===== config.mk =====
export PLATFORM = ihp-sg13g2
export DESIGN_NAME = spike_column_arbiter
export DESIGN_NICKNAME = d
export VERILOG_FILES = /design/src/rtl/spike_column_arbiter.sv
export SDC_FILE = /design/constraint.sdc
export NUM_CORES = 1
export LEC_CHECK = 0
export BUFFER_PORTS_ARGS = -buffer_cell sg13g2_buf_2
export CORE_MARGIN = 24
export CORE_UTILIZATION = 42
export CTS_CLUSTER_SIZE = 6
export DETAILED_ROUTE_END_ITERATION = 6
export GPL_TIMING_DRIVEN = 0
export REMOVE_ABC_BUFFERS = 1
export SYNTH_ARGS = -nofsm -noshare
export SYNTH_HDL_FRONTEND = slang
export SYNTH_SLANG_ARGS = --single-unit

===== constraint.sdc =====
create_clock -name clk -period 2.7 [get_ports clk]
set_input_delay 0.675 -clock clk [delete_from_list [all_inputs] [get_ports clk]]
set_output_delay 0.675 -clock clk [all_outputs]
set_load 0.005 [all_outputs]

===== src/rtl/spike_column_arbiter.sv =====
// spike_column_arbiter
// Collects per-column spike events into small per-column FIFOs and issues them
// one per cycle to the spike router, with round-robin fairness between columns.
// Events arriving at a full FIFO that is not being popped are dropped. Dropped
// events are counted in a saturating counter and flagged by a sticky overflow bit.
//
// Build option: define SPIKE_ARB_STRICT_PRIO_EN to remove the round-robin
// pointer. Arbitration then always picks the lowest-index non-empty column.
//
// Handshake: out_valid/out_col/out_on_off describe one spike. A transfer happens
// on a rising edge where out_valid=1 and out_ready=1. Once out_valid is raised,
// out_col and out_on_off hold stable until that transfer, or until reset.
module spike_column_arbiter #(
    parameter int NUM_COLS   = 4,
    parameter int FIFO_DEPTH = 4,
    parameter int CNT_W      = 16,
    localparam int COL_W     = (NUM_COLS > 1) ? $clog2(NUM_COLS) : 1
) (
    input  logic                clk,
    input  logic                reset,
    input  logic [NUM_COLS-1:0] col_valid,
    input  logic [NUM_COLS-1:0] col_on_off,
    output logic                out_valid,
    input  logic                out_ready,
    output logic [COL_W-1:0]    out_col,
    output logic                out_on_off,
    input  logic                clear_stats,
    output logic [CNT_W-1:0]    drop_count,
    output logic                overflow,
    output logic [NUM_COLS-1:0] fifo_full
);

    // FIFO address width. Each pointer has one extra wrap bit so that
    // full and empty can be told apart.
    localparam int AW    = $clog2(FIFO_DEPTH);
    localparam int PW    = AW + 1;
    // Width large enough to hold the number of drops in one cycle.
    localparam int DW    = $clog2(NUM_COLS + 1);
    // Sum width for the saturating add. It holds the counter plus a full cycle of drops.
    localparam int SUM_W = CNT_W + DW;

    typedef enum logic {
        ST_IDLE    = 1'b0,
        ST_PRESENT = 1'b1
    } state_t;

    // ------------------------------------------------------------------
    // State
    // ------------------------------------------------------------------
    logic            mem_q    [NUM_COLS][FIFO_DEPTH];
    logic [PW-1:0]   wr_ptr_q [NUM_COLS];
    logic [PW-1:0]   wr_ptr_d [NUM_COLS];
    logic [PW-1:0]   rd_ptr_q [NUM_COLS];
    logic [PW-1:0]   rd_ptr_d [NUM_COLS];

    state_t          state_q, state_d;
    logic [COL_W-1:0] grant_q, grant_d;
`ifndef SPIKE_ARB_STRICT_PRIO_EN
    logic [COL_W-1:0] rr_q, rr_d;
`endif

    logic [CNT_W-1:0] drop_count_q, drop_count_d;
    logic             overflow_q, overflow_d;

    // ------------------------------------------------------------------
    // Per-column status
    // ------------------------------------------------------------------
    logic [NUM_COLS-1:0] full;
    logic [NUM_COLS-1:0] pop;
    logic [NUM_COLS-1:0] push_ok;
    logic [NUM_COLS-1:0] drop;
    logic [NUM_COLS-1:0] nonempty_nx;
    logic                handshake;

    logic [COL_W-1:0]    arb_base;
    logic [COL_W-1:0]    arb_sel;
    logic                arb_found;

    logic [DW-1:0]       drop_num;
    logic [CNT_W-1:0]    cnt_base;
    logic [SUM_W-1:0]    cnt_sum;

    assign handshake = (state_q == ST_PRESENT) && out_ready;

`ifndef SPIKE_ARB_STRICT_PRIO_EN
    // Returns the column after c, wrapping from the last column to column 0.
    function automatic logic [COL_W-1:0] next_col(input logic [COL_W-1:0] c);
        if (c == COL_W'(NUM_COLS - 1)) begin
            return '0;
        end
        return c + 1'b1;
    endfunction
`endif

    // Full flags, pop and push decisions. A full FIFO that is popped in the
    // same cycle still accepts the new event.
    always_comb begin
        full    = '0;
        pop     = '0;
        push_ok = '0;
        drop    = '0;
        for (int c = 0; c < NUM_COLS; c++) begin
            full[c]    = (wr_ptr_q[c][AW] != rd_ptr_q[c][AW]) &&
                         (wr_ptr_q[c][AW-1:0] == rd_ptr_q[c][AW-1:0]);
            pop[c]     = handshake && (grant_q == COL_W'(c));
            push_ok[c] = col_valid[c] && (!full[c] || pop[c]);
            drop[c]    = col_valid[c] && full[c] && !pop[c];
        end
    end

    // Next pointers and next occupancy. Arbitration sees the state after this
    // cycle's pushes and pop, so a new event is presented one cycle after enqueue.
    always_comb begin
        nonempty_nx = '0;
        for (int c = 0; c < NUM_COLS; c++) begin
            wr_ptr_d[c]    = wr_ptr_q[c] + PW'(push_ok[c]);
            rd_ptr_d[c]    = rd_ptr_q[c] + PW'(pop[c]);
            nonempty_nx[c] = (wr_ptr_d[c] != rd_ptr_d[c]);
        end
    end

    // Scan start point. After a pop, the scan starts at the column after the granted one.
    always_comb begin
`ifdef SPIKE_ARB_STRICT_PRIO_EN
        arb_base = '0;
`else
        arb_base = handshake ? next_col(grant_q) : rr_q;
`endif
    end

    // Pick the first non-empty column at or after arb_base, wrapping around.
    always_comb begin
        int               idx;
        logic [COL_W-1:0] idx_c;
        arb_found = 1'b0;
        arb_sel   = '0;
        idx       = 0;
        idx_c     = '0;
        for (int i = 0; i < NUM_COLS; i++) begin
            idx = int'(arb_base) + i;
            if (idx >= NUM_COLS) begin
                idx = idx - NUM_COLS;
            end
            idx_c = COL_W'(idx);
            if (!arb_found && nonempty_nx[idx_c]) begin
                arb_found = 1'b1;
                arb_sel   = idx_c;
            end
        end
    end

    // Presenter FSM next state. The grant is frozen while the router stalls.
    always_comb begin
        state_d = state_q;
        grant_d = grant_q;
`ifndef SPIKE_ARB_STRICT_PRIO_EN
        rr_d    = rr_q;
`endif
        case (state_q)
            ST_IDLE: begin
                if (arb_found) begin
                    state_d = ST_PRESENT;
                    grant_d = arb_sel;
                end
            end
            ST_PRESENT: begin
                if (out_ready) begin
`ifndef SPIKE_ARB_STRICT_PRIO_EN
                    rr_d = next_col(grant_q);
`endif
                    if (arb_found) begin
                        grant_d = arb_sel;
                    end else begin
                        state_d = ST_IDLE;
                    end
                end
            end
            default: begin
                state_d = ST_IDLE;
            end
        endcase
    end

    // Drop statistics. A drop in the same cycle as clear_stats takes precedence over the clear.
    always_comb begin
        drop_num = '0;
        for (int c = 0; c < NUM_COLS; c++) begin
            drop_num = drop_num + DW'(drop[c]);
        end
        cnt_base = clear_stats ? '0 : drop_count_q;
        cnt_sum  = SUM_W'(cnt_base) + SUM_W'(drop_num);
        if (cnt_sum > SUM_W'({CNT_W{1'b1}})) begin
            drop_count_d = '1;
        end else begin
            drop_count_d = cnt_sum[CNT_W-1:0];
        end
        overflow_d = (clear_stats ? 1'b0 : overflow_q) | (|drop);
    end

    // Control registers. Reset empties every FIFO and aborts the presented spike.
    always_ff @(posedge clk) begin
        if (reset) begin
            state_q      <= ST_IDLE;
            grant_q      <= '0;
`ifndef SPIKE_ARB_STRICT_PRIO_EN
            rr_q         <= '0;
`endif
            drop_count_q <= '0;
            overflow_q   <= 1'b0;
            for (int c = 0; c < NUM_COLS; c++) begin
                wr_ptr_q[c] <= '0;
                rd_ptr_q[c] <= '0;
            end
        end else begin
            state_q      <= state_d;
            grant_q      <= grant_d;
`ifndef SPIKE_ARB_STRICT_PRIO_EN
            rr_q         <= rr_d;
`endif
            drop_count_q <= drop_count_d;
            overflow_q   <= overflow_d;
            for (int c = 0; c < NUM_COLS; c++) begin
                wr_ptr_q[c] <= wr_ptr_d[c];
                rd_ptr_q[c] <= rd_ptr_d[c];
            end
        end
    end

    // FIFO storage. This array is not reset. The reset pointers make stale entries unreachable.
    always_ff @(posedge clk) begin
        for (int c = 0; c < NUM_COLS; c++) begin
            if (push_ok[c]) begin
                mem_q[c][wr_ptr_q[c][AW-1:0]] <= col_on_off[c];
            end
        end
    end

    // Outputs. The presented on/off value is the head of the granted FIFO,
    // and it is forced to 0 while nothing is presented.
    assign out_valid  = (state_q == ST_PRESENT);
    assign out_col    = grant_q;
    assign out_on_off = out_valid && mem_q[grant_q][rd_ptr_q[grant_q][AW-1:0]];
    assign drop_count = drop_count_q;
    assign overflow   = overflow_q;
    assign fifo_full  = full;

endmodule


Yosys cells after proc, flatten, opt, wreduce, memory -nomap -nowiden. Memory sizes are Yosys's and may differ from the RTL's. A register that Yosys moved wholly into a read port is not among the register bits. Index checks and enable logic that the tools add are counted.

Add/sub/neg operators: 20. Magnitude comparators: 18. Eq/ne operators: 16. Muxes and demuxes: 70. Bitwise gates (word level): 15. Reductions and logical operators: 47.

Operator list (number): 2-bit two-way mux (18); 16-bit two-way mux (2); 1-bit logical AND (29); 3-bit by 1-bit adder with 3-bit output (9); 1-bit two-way mux (27); 3-bit greater-or-equal comparator (second input constant) (8); 3-bit two-way mux (8); 16-bit by 3-bit adder with 17-bit output (1); 17-bit by 16-bit > comparator with 1-bit output (second input constant) (1); 4-bit two-way mux (4); 2-bit inverter with 3-bit output (5); 2-bit by 3-bit less-than comparator with 1-bit output (second input constant) (4); 3-bit by 1-bit less-than comparator with 1-bit output (second input constant) (4); 3-bit inequality test (4); 1-bit zero test (11); 1-bit binary-select mux with 2-bit select (5); 1-bit OR (9); 1-bit demux with 2-bit select (4); 2-bit equality test (4); 2-bit by 1-bit subtractor with 2-bit output (second input constant) (4); 2-bit by 2-bit adder with 3-bit output (second input constant) (2); 2-bit equality test (second input constant) (2); 1-bit logical OR (4); 1-bit inequality test (4); 13 further kinds (13).

Bits in registers: 22. Memory bits (writable): 40. Memories: 3.

Memories: mem_q (words 4, width 4, rd ports 1, clocked after Yosys merged registers in 1, write ports 4, RTL line 50) `logic mem_q [NUM_COLS][FIFO_DEPTH];`; rd_ptr_q (words 4, width 3, rd ports 5, clocked after Yosys merged registers in 1, write ports 4, RTL line 53) `logic [PW-1:0] rd_ptr_q [NUM_COLS];`; wr_ptr_q (words 4, width 3, rd ports 4, clocked after Yosys merged registers in 0, write ports 4, RTL line 51) `logic [PW-1:0] wr_ptr_q [NUM_COLS];`.

Longest topological paths before layout. Gate-level depths: netlist of run 1. An unclocked memory read counts as a cell.

Depth in word-level cells: 25. Depth in mapped cells: 14.

Worst setup path before layout of run 1. OpenSTA, ideal clock, no wires.

Kind: in2reg. Start point: input out_ready. End point: register drop_count_q[8] (netlist: drop_count[8]). Setup time: 0.126 ns. Arrival: 1.991 ns. Data required time: 2.574 ns. Setup slack: 0.582 ns. Cell stages on the path: 13. Buffers on the path: 4. Cells stage by stage: and2_1 buf_8 nand2_2 nand4_1 buf_4 a21oi_1 o21ai_1 a221oi_1 buf_2 and4_1 nand3b_1 buf_2 a21oi_1.

Cells in the longest elaborated chain, start to end: 10.

Ends and longest elaborated chain: from (decl) (RTL line 24) `input logic out_ready,`; 1-bit logical AND * (RTL line 83) `assign handshake = (state_q == ST_PRESENT) && out_ready;`; 1-bit logical AND (RTL line 105) `pop[c] = handshake && (grant_q == COL_W'(c));`; 1-bit zero test (RTL line 107) `drop[c] = col_valid[c] && full[c] && !pop[c];`; 1-bit logical AND (RTL line 107); 1-bit by 1-bit adder with 2-bit output (RTL line 188) `drop_num = drop_num + DW'(drop[c]);`; 2-bit by 1-bit adder with 3-bit output (RTL line 188); 3-bit by 1-bit adder with 3-bit output * (RTL line 188); 16-bit by 3-bit adder with 17-bit output * (RTL line 191) `cnt_sum = SUM_W'(cnt_base) + SUM_W'(drop_num);`; 17-bit by 16-bit > comparator with 1-bit output (RTL line 192) `if (cnt_sum > SUM_W'({CNT_W{1'b1}})) begin`; 16-bit two-way mux * (RTL line 192); to (signal assigned) (RTL line 220) `drop_count_q <= drop_count_d;`; to (decl) (RTL line 62) `logic [CNT_W-1:0] drop_count_q, drop_count_d;`.

Mark *: on every way between the ends. The rest lies on a longest branch, timed or not. A chain may end at the register's enable or synchronous reset.

Worst setup path after layout of run 1.
Start point: input out_ready. End point: register drop_count_q[2] (netlist: drop_count[2]).

The elaborated chain is that of the path after synthesis.

==> results.sh, run 1 <==
export IMPL_outcome="finished, violations left"
export IMPL_violations="fanout limit"
export IMPL_die_height_um=185
export IMPL_cp_slowest_cell="and4_1"
export IMPL_internal_power_mw=2.05
export IMPL_end_kind="register"
export IMPL_clock_sinks=64
export IMPL_nFillCells=1092
export IMPL_htreeDepth=4
export IMPL_pwr_share_comb=0.135
export IMPL_power_density_nw_per_um2=297
export IMPL_portBuffers=36
export IMPL_floorplan_initialDensity=0.436
export IMPL_cts_tree="built"
export IMPL_regToRegEndpoint="drop_count[2]$_SDFF_PP0_"
export IMPL_core_sq_um=18000
export IMPL_drtIter0Drc=196
export IMPL_dpl_hpwl_mm=10.6
export IMPL_cts_root_buf="buf_4"
export IMPL_crit_top_cell="buf_1"
export IMPL_tightest_slew_ps=385
export IMPL_synth_area_per_cell_sq_um=16.7
export IMPL_drtAntennaViolNets=0
export IMPL_routed_via_density=6.07
export IMPL_clkTransAtPathRegs_ps=30
export IMPL_hold_slack_ps=321
export IMPL_pwr_share_clk=0.282
export IMPL_placed_cell_area_sq_um=8170
export IMPL_holdCritPathClass="register to register"
export IMPL_synthCells=471
export IMPL_detail_route_wirelength_mm=13.6
export IMPL_period_needed_ps=2540
export IMPL_drive_gt1_frac=0.121
export IMPL_stdcell_count=568
export IMPL_final_setup_tns_ps=0
export IMPL_routabilityCongestion=0.488
export IMPL_rows=35
export IMPL_dp_cells=548
export IMPL_skew_ps=5.95
export IMPL_postLayoutCoreUtil=0.476
export IMPL_syn_area_sq_um=7860
export IMPL_seq_area_frac_synth=0.399
export IMPL_die_x_um=185
export IMPL_regToRegSetupSlack_ps=340
export IMPL_route_detailed_drc=0
export IMPL_period_share=0.942
export IMPL_finalSetupViolations=0
export IMPL_num_antenna_cells=0
export IMPL_route_vias_total=3445
export IMPL_maxCapViolCount=0
export IMPL_sw_frac_of_total=0.195
export IMPL_ys_types=41
export IMPL_p_leak_nw=626
export IMPL_fin_ws_ps=156
export IMPL_critPathMaxFanout=8
export IMPL_wl_per_cell_um=23.9
export IMPL_grt_max_degree=17
export IMPL_crit_end="drop_count[2]$_SDFF_PP0_"
export IMPL_nNetsFinal=582
export IMPL_clk_path_buf_depth=2
export IMPL_ir_drop_v=0.00532
export IMPL_hold_violations=0
export IMPL_antenna_found_initial=0
export IMPL_tap_cells=0
export IMPL_cts_resized=0
export IMPL_gr_total_overflow=0
export IMPL_reg2reg_from="out_valid$_SDFF_PP0_"
export IMPL_pwr_share_seq=0.583
export IMPL_worst_setup_path_start_kind="primary input"
export IMPL_crit_path_max_incr_delay_ps=250
export IMPL_fin_area_sq_um=8580
export IMPL_fmax_mhz=393
export IMPL_reg2reg_depth=12
export IMPL_cp_arrival_ps=2740
export IMPL_p_switching_uw=498
export IMPL_max_slew_margin_rel=0.846
export IMPL_grt_usage=0.0565
export IMPL_firstDrtPassIters=4
export IMPL_first_global_vias=3483
export IMPL_drv_slew=0
export IMPL_rsz0062_at_grt="no"
export IMPL_yosysWarnings=1
export IMPL_setup_worst_path_start="out_ready"
export IMPL_crit_type="primary input to register"
export IMPL_drv_fanout=1
export IMPL_final_cell_mix="64 x dfrbpq_1, 64 x tiehi, 43 x nor2_1, 36 x buf_2, 35 x xnor2_1"
export IMPL_clkLatencyLatePin_ps=340
export IMPL_crit_path_cell_trace="buf_2 > and2_1 > buf_1 > buf_1 > nand2_2 > nand4_1 > buf_1 > o21ai_1 > o21ai_1 > a221oi_1 > and4_1 > nand3b_1 > a21oi_1"
export IMPL_pin_count=37
export IMPL_syn_to_final_growth_pct=9.24
export IMPL_required_ps=2900
export IMPL_post_place_ws_ps=-484
export IMPL_ys_ff_latch=64
export IMPL_grt_pass1_wl_mm=21.9
export IMPL_total_power_mw=2.55
export IMPL_cts_inserted_buffers=17
export IMPL_die_area_sq_um=34100
[how the worst min path moves through the flow]
| stage | start | to | slack [ps] | cells past startpoint |
|---|---|---|---|---|
| after floorplan | mem_q[1][3]$_DFFE_PP_ | mem_q[1][3]$_DFFE_PP_ | 300 | 1 |
| after global placement | mem_q[2][0]$_DFFE_PP_ | mem_q[2][0]$_DFFE_PP_ | 310 | 1 |
| after detailed placement | mem_q[1][0]$_DFFE_PP_ | mem_q[1][0]$_DFFE_PP_ | 310 | 1 |
| after CTS | mem_q[2][1]$_DFFE_PP_ | mem_q[2][1]$_DFFE_PP_ | 320 | 1 |
| after global routing | mem_q[2][1]$_DFFE_PP_ | mem_q[2][1]$_DFFE_PP_ | 340 | 1 |
| final | mem_q[0][3]$_DFFE_PP_ | mem_q[0][3]$_DFFE_PP_ | 320 | 1 |
[state kept, by name, summed over array words and instances (netlist names), named ones only]
register / count
drop_count: 16
out_col: 2
out_valid: 1
overflow: 1
wr_ptr_q: 12
rd_ptr_q: 12
rr_q: 2
mem_q: 16
[final cells by class]
cell class / count / area, sq um / share of cell area
Tie cell: 64 / 464 / 0.0541
Clock buffer: 17 / 392 / 0.0457
Inverter: 13 / 72.6 / 0.00845
Timing Repair Buffer: 55 / 464 / 0.0541
Multi-Input combinational cell: 355 / 4060 / 0.472
Sequential cell: 64 / 3140 / 0.365
[power groups by stage]
stage	clock network [mW]	logic, mW	registers, mW
finish	0.720	0.343	1.49
CTS	0.739	0.342	1.49
detailed placement	0	0.340	1.50
floorplan	0	0.254	1.48
global route	0.783	0.381	1.50
global placement	0	0.318	1.51
[cells by family (layout without fill, tap and decap cells)]
logic type / Yosys count / count (layout) / synth area share
other: 1 / 64 / 0.000924
DFF: 64 / 64 / 0.399
muxes: 27 / 27 / 0.0801
AOI/OAI and AO/OA: 72 / 72 / 0.0960
and+or+nand+nor: 203 / 203 / 0.242
xor gates and xnor gates: 53 / 53 / 0.0979
buffers and inverters: 51 / 85 / 0.0840
[repair_timing]
action	4_1_cts	5_1_grt
pin swaps	1	1
endpoints found under the hold margin	0	0
setup buffers	1	2
hold buffers	0	0
setup endpoints to repair	5	5
[synth_stat cells (all sizes together)]
library cell  number  area [sq um]
a221oi             9           131
nand2b             4          36.3
mux4               7           267
inv               13          72.6
nand2             37           279
and2              18           165
nor2              44           323
and3              11           140
dfrbpq            64          3140
and4               7           102
xor2              18           261
a21oi             25           227
a21o              10           127
nor4               3          32.7
o21ai             19           172
mux2              20           363
or4                3          43.5
xnor2             35           508
or2                4          38.1
a22oi              9          97.6
nand3b             6          76.2
nor2b             17           165
nand4             10           109
nor3              16           167
buf               38           588
tiehi              1          7.26
nand3             19           172
or3                4          52.6
[critical path, delay by kind of cell]
kind / cells / cell delay (ps)
simple gates: 5 / 900
buf+inv: 4 / 610
compound gates: 4 / 540
[metal layers]
layer   up-vias  GRT usage  wire length [um]
Metal5        -          0                 0
Metal4        0   0.000795               384
Metal3       88     0.0898              6000
Metal2     1539      0.141              7210
Metal1     1818          -                 -
Note: power is estimated with default switching activity, not from simulation.
==> run 2: changes to the inputs <==
CORE_MARGIN = unset   (was 24)
CTS_CLUSTER_SIZE = 4   (was 6)
==> results.sh, run 2 (synthesized netlist as in run 1, its figures left out) <==
export IMPL_outcome="finished, violations left"
export IMPL_violations="fanout limit"
export IMPL_cp_arrival_ps=2760
export IMPL_fmax_mhz=394
export IMPL_routed_via_density=6.01
export IMPL_cts_inserted_buffers=17
export IMPL_worst_setup_path_start_kind="primary input"
export IMPL_route_detailed_drc=0
export IMPL_period_share=0.941
export IMPL_grt_pass1_wl_mm=21.6
export IMPL_route_vias_total=3405
export IMPL_clk_path_buf_depth=2
export IMPL_cp_slowest_cell="a221oi_1"
export IMPL_die_x_um=172
export IMPL_crit_path_cell_trace="buf_2 > and2_1 > buf_1 > buf_1 > nand2_2 > nand4_1 > buf_1 > o21ai_1 > o21ai_1 > a221oi_1 > nand3_1 > nor3_2 > a21o_1"
export IMPL_clkLatencyLatePin_ps=330
export IMPL_final_setup_tns_ps=0
export IMPL_firstDrtPassIters=4
export IMPL_cts_hold_buf=0
export IMPL_max_slew_margin_rel=0.848
export IMPL_pin_count=37
export IMPL_rsz0062_at_grt="no"
export IMPL_crit_type="primary input to register"
export IMPL_maxCapViolCount=0
export IMPL_grt_usage=0.0651
export IMPL_first_global_vias=3499
export IMPL_drtIter0Drc=195
export IMPL_crit_family="simple AND/OR/NAND/NOR gates"
export IMPL_power_density_nw_per_um2=296
export IMPL_portBuffers=36
export IMPL_wl_per_cell_um=23.4
export IMPL_finalSetupViolations=0
export IMPL_nNetsFinal=581
export IMPL_rows=35
export IMPL_holdCritPathClass="register to register"
export IMPL_period_needed_ps=2540
export IMPL_required_ps=2920
export IMPL_gr_total_overflow=0
export IMPL_p_leak_nw=629
export IMPL_postLayoutCoreUtil=0.476
export IMPL_ir_drop_v=0.00305
export IMPL_tightest_slew_ps=382
export IMPL_crit_buf_inv=4
export IMPL_die_height_um=172
export IMPL_crit_top_cell="buf_1"
export IMPL_syn_to_final_growth_pct=9.14
export IMPL_detail_route_wirelength_mm=13.3
export IMPL_drtAntennaViolNets=0
export IMPL_tap_cells=0
export IMPL_cts_root_buf="buf_4"
export IMPL_grt_max_degree=17
export IMPL_cts_resized=0
export IMPL_cts_setup_buffers=1
export IMPL_hold_violations=0
export IMPL_nFillCells=1069
export IMPL_antenna_found_initial=0
export IMPL_num_antenna_cells=0
export IMPL_die_area_sq_um=29500
export IMPL_clock_sinks=64
export IMPL_htreeDepth=4
export IMPL_dpl_hpwl_mm=10.4
export IMPL_drv_fanout=1
export IMPL_routabilityCongestion=0.483
export IMPL_drv_slew=0
export IMPL_skew_ps=4.65
export IMPL_crit_path_max_incr_delay_ps=310
export IMPL_cts_tree="built"
export IMPL_critPathMaxFanout=8
export IMPL_clkTransAtPathRegs_ps=30
export IMPL_final_cell_mix="64 x dfrbpq_1, 64 x tiehi, 43 x nor2_1, 36 x buf_2, 35 x xnor2_1"
export IMPL_drive_gt1_frac=0.122
export IMPL_core_sq_um=18000
export IMPL_floorplan_initialDensity=0.436
export IMPL_end_kind="register"
run 2: per-stage QoR:
step                      area [sq um]  power (mW)  std cells  setup WS (ps)  hold slack (ps)
final                             8580        2.54        567            160              317
after global routing              8580        2.65        567           1.51              338
after CTS                         8580        2.56        567            185              324
after detailed placement          8180        1.84        549           -514              315
after global placement            8050        1.83        532           -507              308
after floorplan                   7730        1.74        496            183              298
run 2: area by class of cell:
| cell class | count | area [sq um] | share of cell area |
|---|---|---|---|
| multi-input combinational | 355 | 4060 | 0.473 |
| sequential | 64 | 3140 | 0.366 |
| tie | 64 | 464 | 0.0542 |
| timing repair buffer | 54 | 457 | 0.0533 |
| clock buffer | 17 | 392 | 0.0457 |
| inverter | 13 | 72.6 | 0.00846 |
run 2: report_power, final:
group          switching [mW]  internal [mW]
Clock                   0.266          0.446
Combinational           0.163          0.179
Sequential             0.0612           1.43
run 2: final timing paths:
kind	start	end	slack, ps	cells after the start
min reg2reg	mem_q[3][2]$_DFFE_PP_	mem_q[3][2]$_DFFE_PP_	320	1
max	out_ready	drop_count[4]$_SDFF_PP0_	160	13
max reg2reg	out_valid$_SDFF_PP0_	drop_count[4]$_SDFF_PP0_	330	12
min	mem_q[3][2]$_DFFE_PP_	mem_q[3][2]$_DFFE_PP_	320	1
run 2: layer usage:
| metal | vias to the layer above | part of all wire | wire length [um] | track usage |
|---|---|---|---|---|
| Metal5 | - | 0.00015 | 2 | 0 |
| Metal1 | 1817 | - | - | - |
| Metal4 | 2 | 0.015 | 202 | 0 |
| Metal2 | 1531 | 0.53 | 7110 | 0.159 |
| Metal3 | 55 | 0.45 | 5970 | 0.107 |
==> run 3: changes to the inputs <==
CORE_ASPECT_RATIO = 0.9   (was unset)
==> results.sh, run 3 (synthesized netlist as in run 1, its figures left out) <==
export IMPL_fmax_mhz=392
export IMPL_stdcell_count=573
export IMPL_reg2reg_from="out_valid$_SDFF_PP0_"
export IMPL_postLayoutCoreUtil=0.502
export IMPL_detail_route_wirelength_mm=14.1
export IMPL_p_leak_nw=606
export IMPL_hold_slack_ps=320
export IMPL_core_sq_um=17900
export IMPL_max_slew_margin_rel=0.832
export IMPL_drv_fanout=1
export IMPL_cts_root_buf="buf_8"
export IMPL_ir_drop_v=0.00409
export IMPL_fin_area_sq_um=8990
export IMPL_drive_gt1_frac=0.124
export IMPL_critPathMaxFanout=8
export IMPL_use_metal3=0.108
export IMPL_nFillCells=1035
export IMPL_routed_via_density=6.13
export IMPL_routabilityCongestion=0.477
export IMPL_dp_cells=549
export IMPL_htreeDepth=4
export IMPL_wl_per_cell_um=24.7
export IMPL_skew_ps=8.02
export IMPL_clkTransAtPathRegs_ps=30
export IMPL_nNetsFinal=587
export IMPL_drtIter0Drc=220
export IMPL_setup_worst_path_start="out_ready"
export IMPL_multi_input_area_sq_um=4060
export IMPL_dpl_hpwl_mm=10.7
export IMPL_worst_setup_path_start_kind="primary input"
export IMPL_placed_cell_area_sq_um=8180
export IMPL_cts_tree="built"
export IMPL_crit_type="primary input to register"
export IMPL_route_vias_total=3512
export IMPL_die_height_um=165
export IMPL_cts_hold_buf=0
export IMPL_clk_path_buf_depth=2
export IMPL_finalSetupViolations=0
export IMPL_fin_ws_ps=149
export IMPL_end_kind="register"
export IMPL_outcome="finished, violations left"
export IMPL_post_place_ws_ps=-556
export IMPL_period_needed_ps=2550
export IMPL_route_detailed_drc=0
export IMPL_clock_sinks=64
export IMPL_antenna_found_initial=0
export IMPL_cts_inserted_buffers=17
export IMPL_grt_util_metal4=0
export IMPL_required_ps=2870
export IMPL_tightest_slew_ps=420
export IMPL_cp_arrival_ps=2720
export IMPL_firstDrtPassIters=4
export IMPL_tap_cells=0
export IMPL_drv_slew=0
export IMPL_power_density_nw_per_um2=341
export IMPL_grt_usage=0.0659
export IMPL_violations="fanout limit"
export IMPL_num_antenna_cells=0
export IMPL_cts_resized=0
export IMPL_portBuffers=36
export IMPL_die_x_um=179
export IMPL_min_delay_start="mem_q[0][3]$_DFFE_PP_"
export IMPL_grt_max_degree=17
export IMPL_hold_violations=0
export IMPL_drtAntennaViolNets=0
export IMPL_first_global_vias=3611
export IMPL_floorplan_initialDensity=0.439
export IMPL_total_power_mw=3.06
export IMPL_final_cell_mix="64 x dfrbpq_1, 64 x tiehi, 43 x nor2_1, 37 x buf_2, 35 x xnor2_1"
export IMPL_period_share=0.945
export IMPL_die_area_sq_um=29500
export IMPL_grt_pass1_wl_mm=22.2
export IMPL_clkLatencyLatePin_ps=290
export IMPL_maxCapViolCount=0
export IMPL_metal2_usage=0.161
export IMPL_holdCritPathClass="register to register"
export IMPL_rows=33
export IMPL_seq_area_sq_um=3140
export IMPL_grt_busiest_layer="Metal2"
export IMPL_final_setup_tns_ps=0
export IMPL_gr_total_overflow=0
export IMPL_pin_count=37
export IMPL_syn_to_final_growth_pct=14.4
run 3: changes by cell type in the layout (fill, tap and decap cells not counted), sizes merged:
cell	delta
buf	+6
run 3: cell type report:
class | count | share of cell area
clock buffers | 17 | 0.0834
inverters | 13 | 0.00808
multi-input cells | 355 | 0.451
flip-flops and latches | 64 | 0.349
tie cells | 64 | 0.0517
repair buffers | 60 | 0.0567
run 3: routing by layer:
metal / routed length (um) / up-vias / share of wire
Metal5: 0 / - / 0
Metal4: 410 / 0 / 0.029
Metal3: 6340 / 90 / 0.45
Metal2: 7390 / 1595 / 0.52
Metal1: - / 1827 / -
run 3: what timing repair did:
item / in CTS / in global routing
gates cloned: 0 / 0
setup buffers: 1 / 6
endpoints found under the setup margin: 7 / 13
pin swaps: 1 / 3
run 3: path summary, 6_finish.rpt:
check        slack (ps)                       end  cells after the start
max                 150  drop_count[7]$_SDFF_PP0_                     14
min reg2reg         320     mem_q[0][3]$_DFFE_PP_                      1
max reg2reg         370  drop_count[7]$_SDFF_PP0_                     13
min                 320     mem_q[0][3]$_DFFE_PP_                      1
run 3: worst max-delay path, cell delays in order:
cell and delay, ps:
buf_2 90, and2_1 90, buf_1 140, buf_1 200
nand2_2 120, nand4_1 230, buf_1 210, o21ai_1 120
o21ai_1 100, a221oi_1 190, buf_1 210, nand3_1 140
xnor2_1 110, a21o_1 110
run 3: where the power goes:
| group | switching, mW | internal (mW) |
|---|---|---|
| clock network | 0.340 | 0.884 |
| registers | 0.0634 | 1.43 |
| logic | 0.165 | 0.179 |
| total | 0.569 | 2.49 |
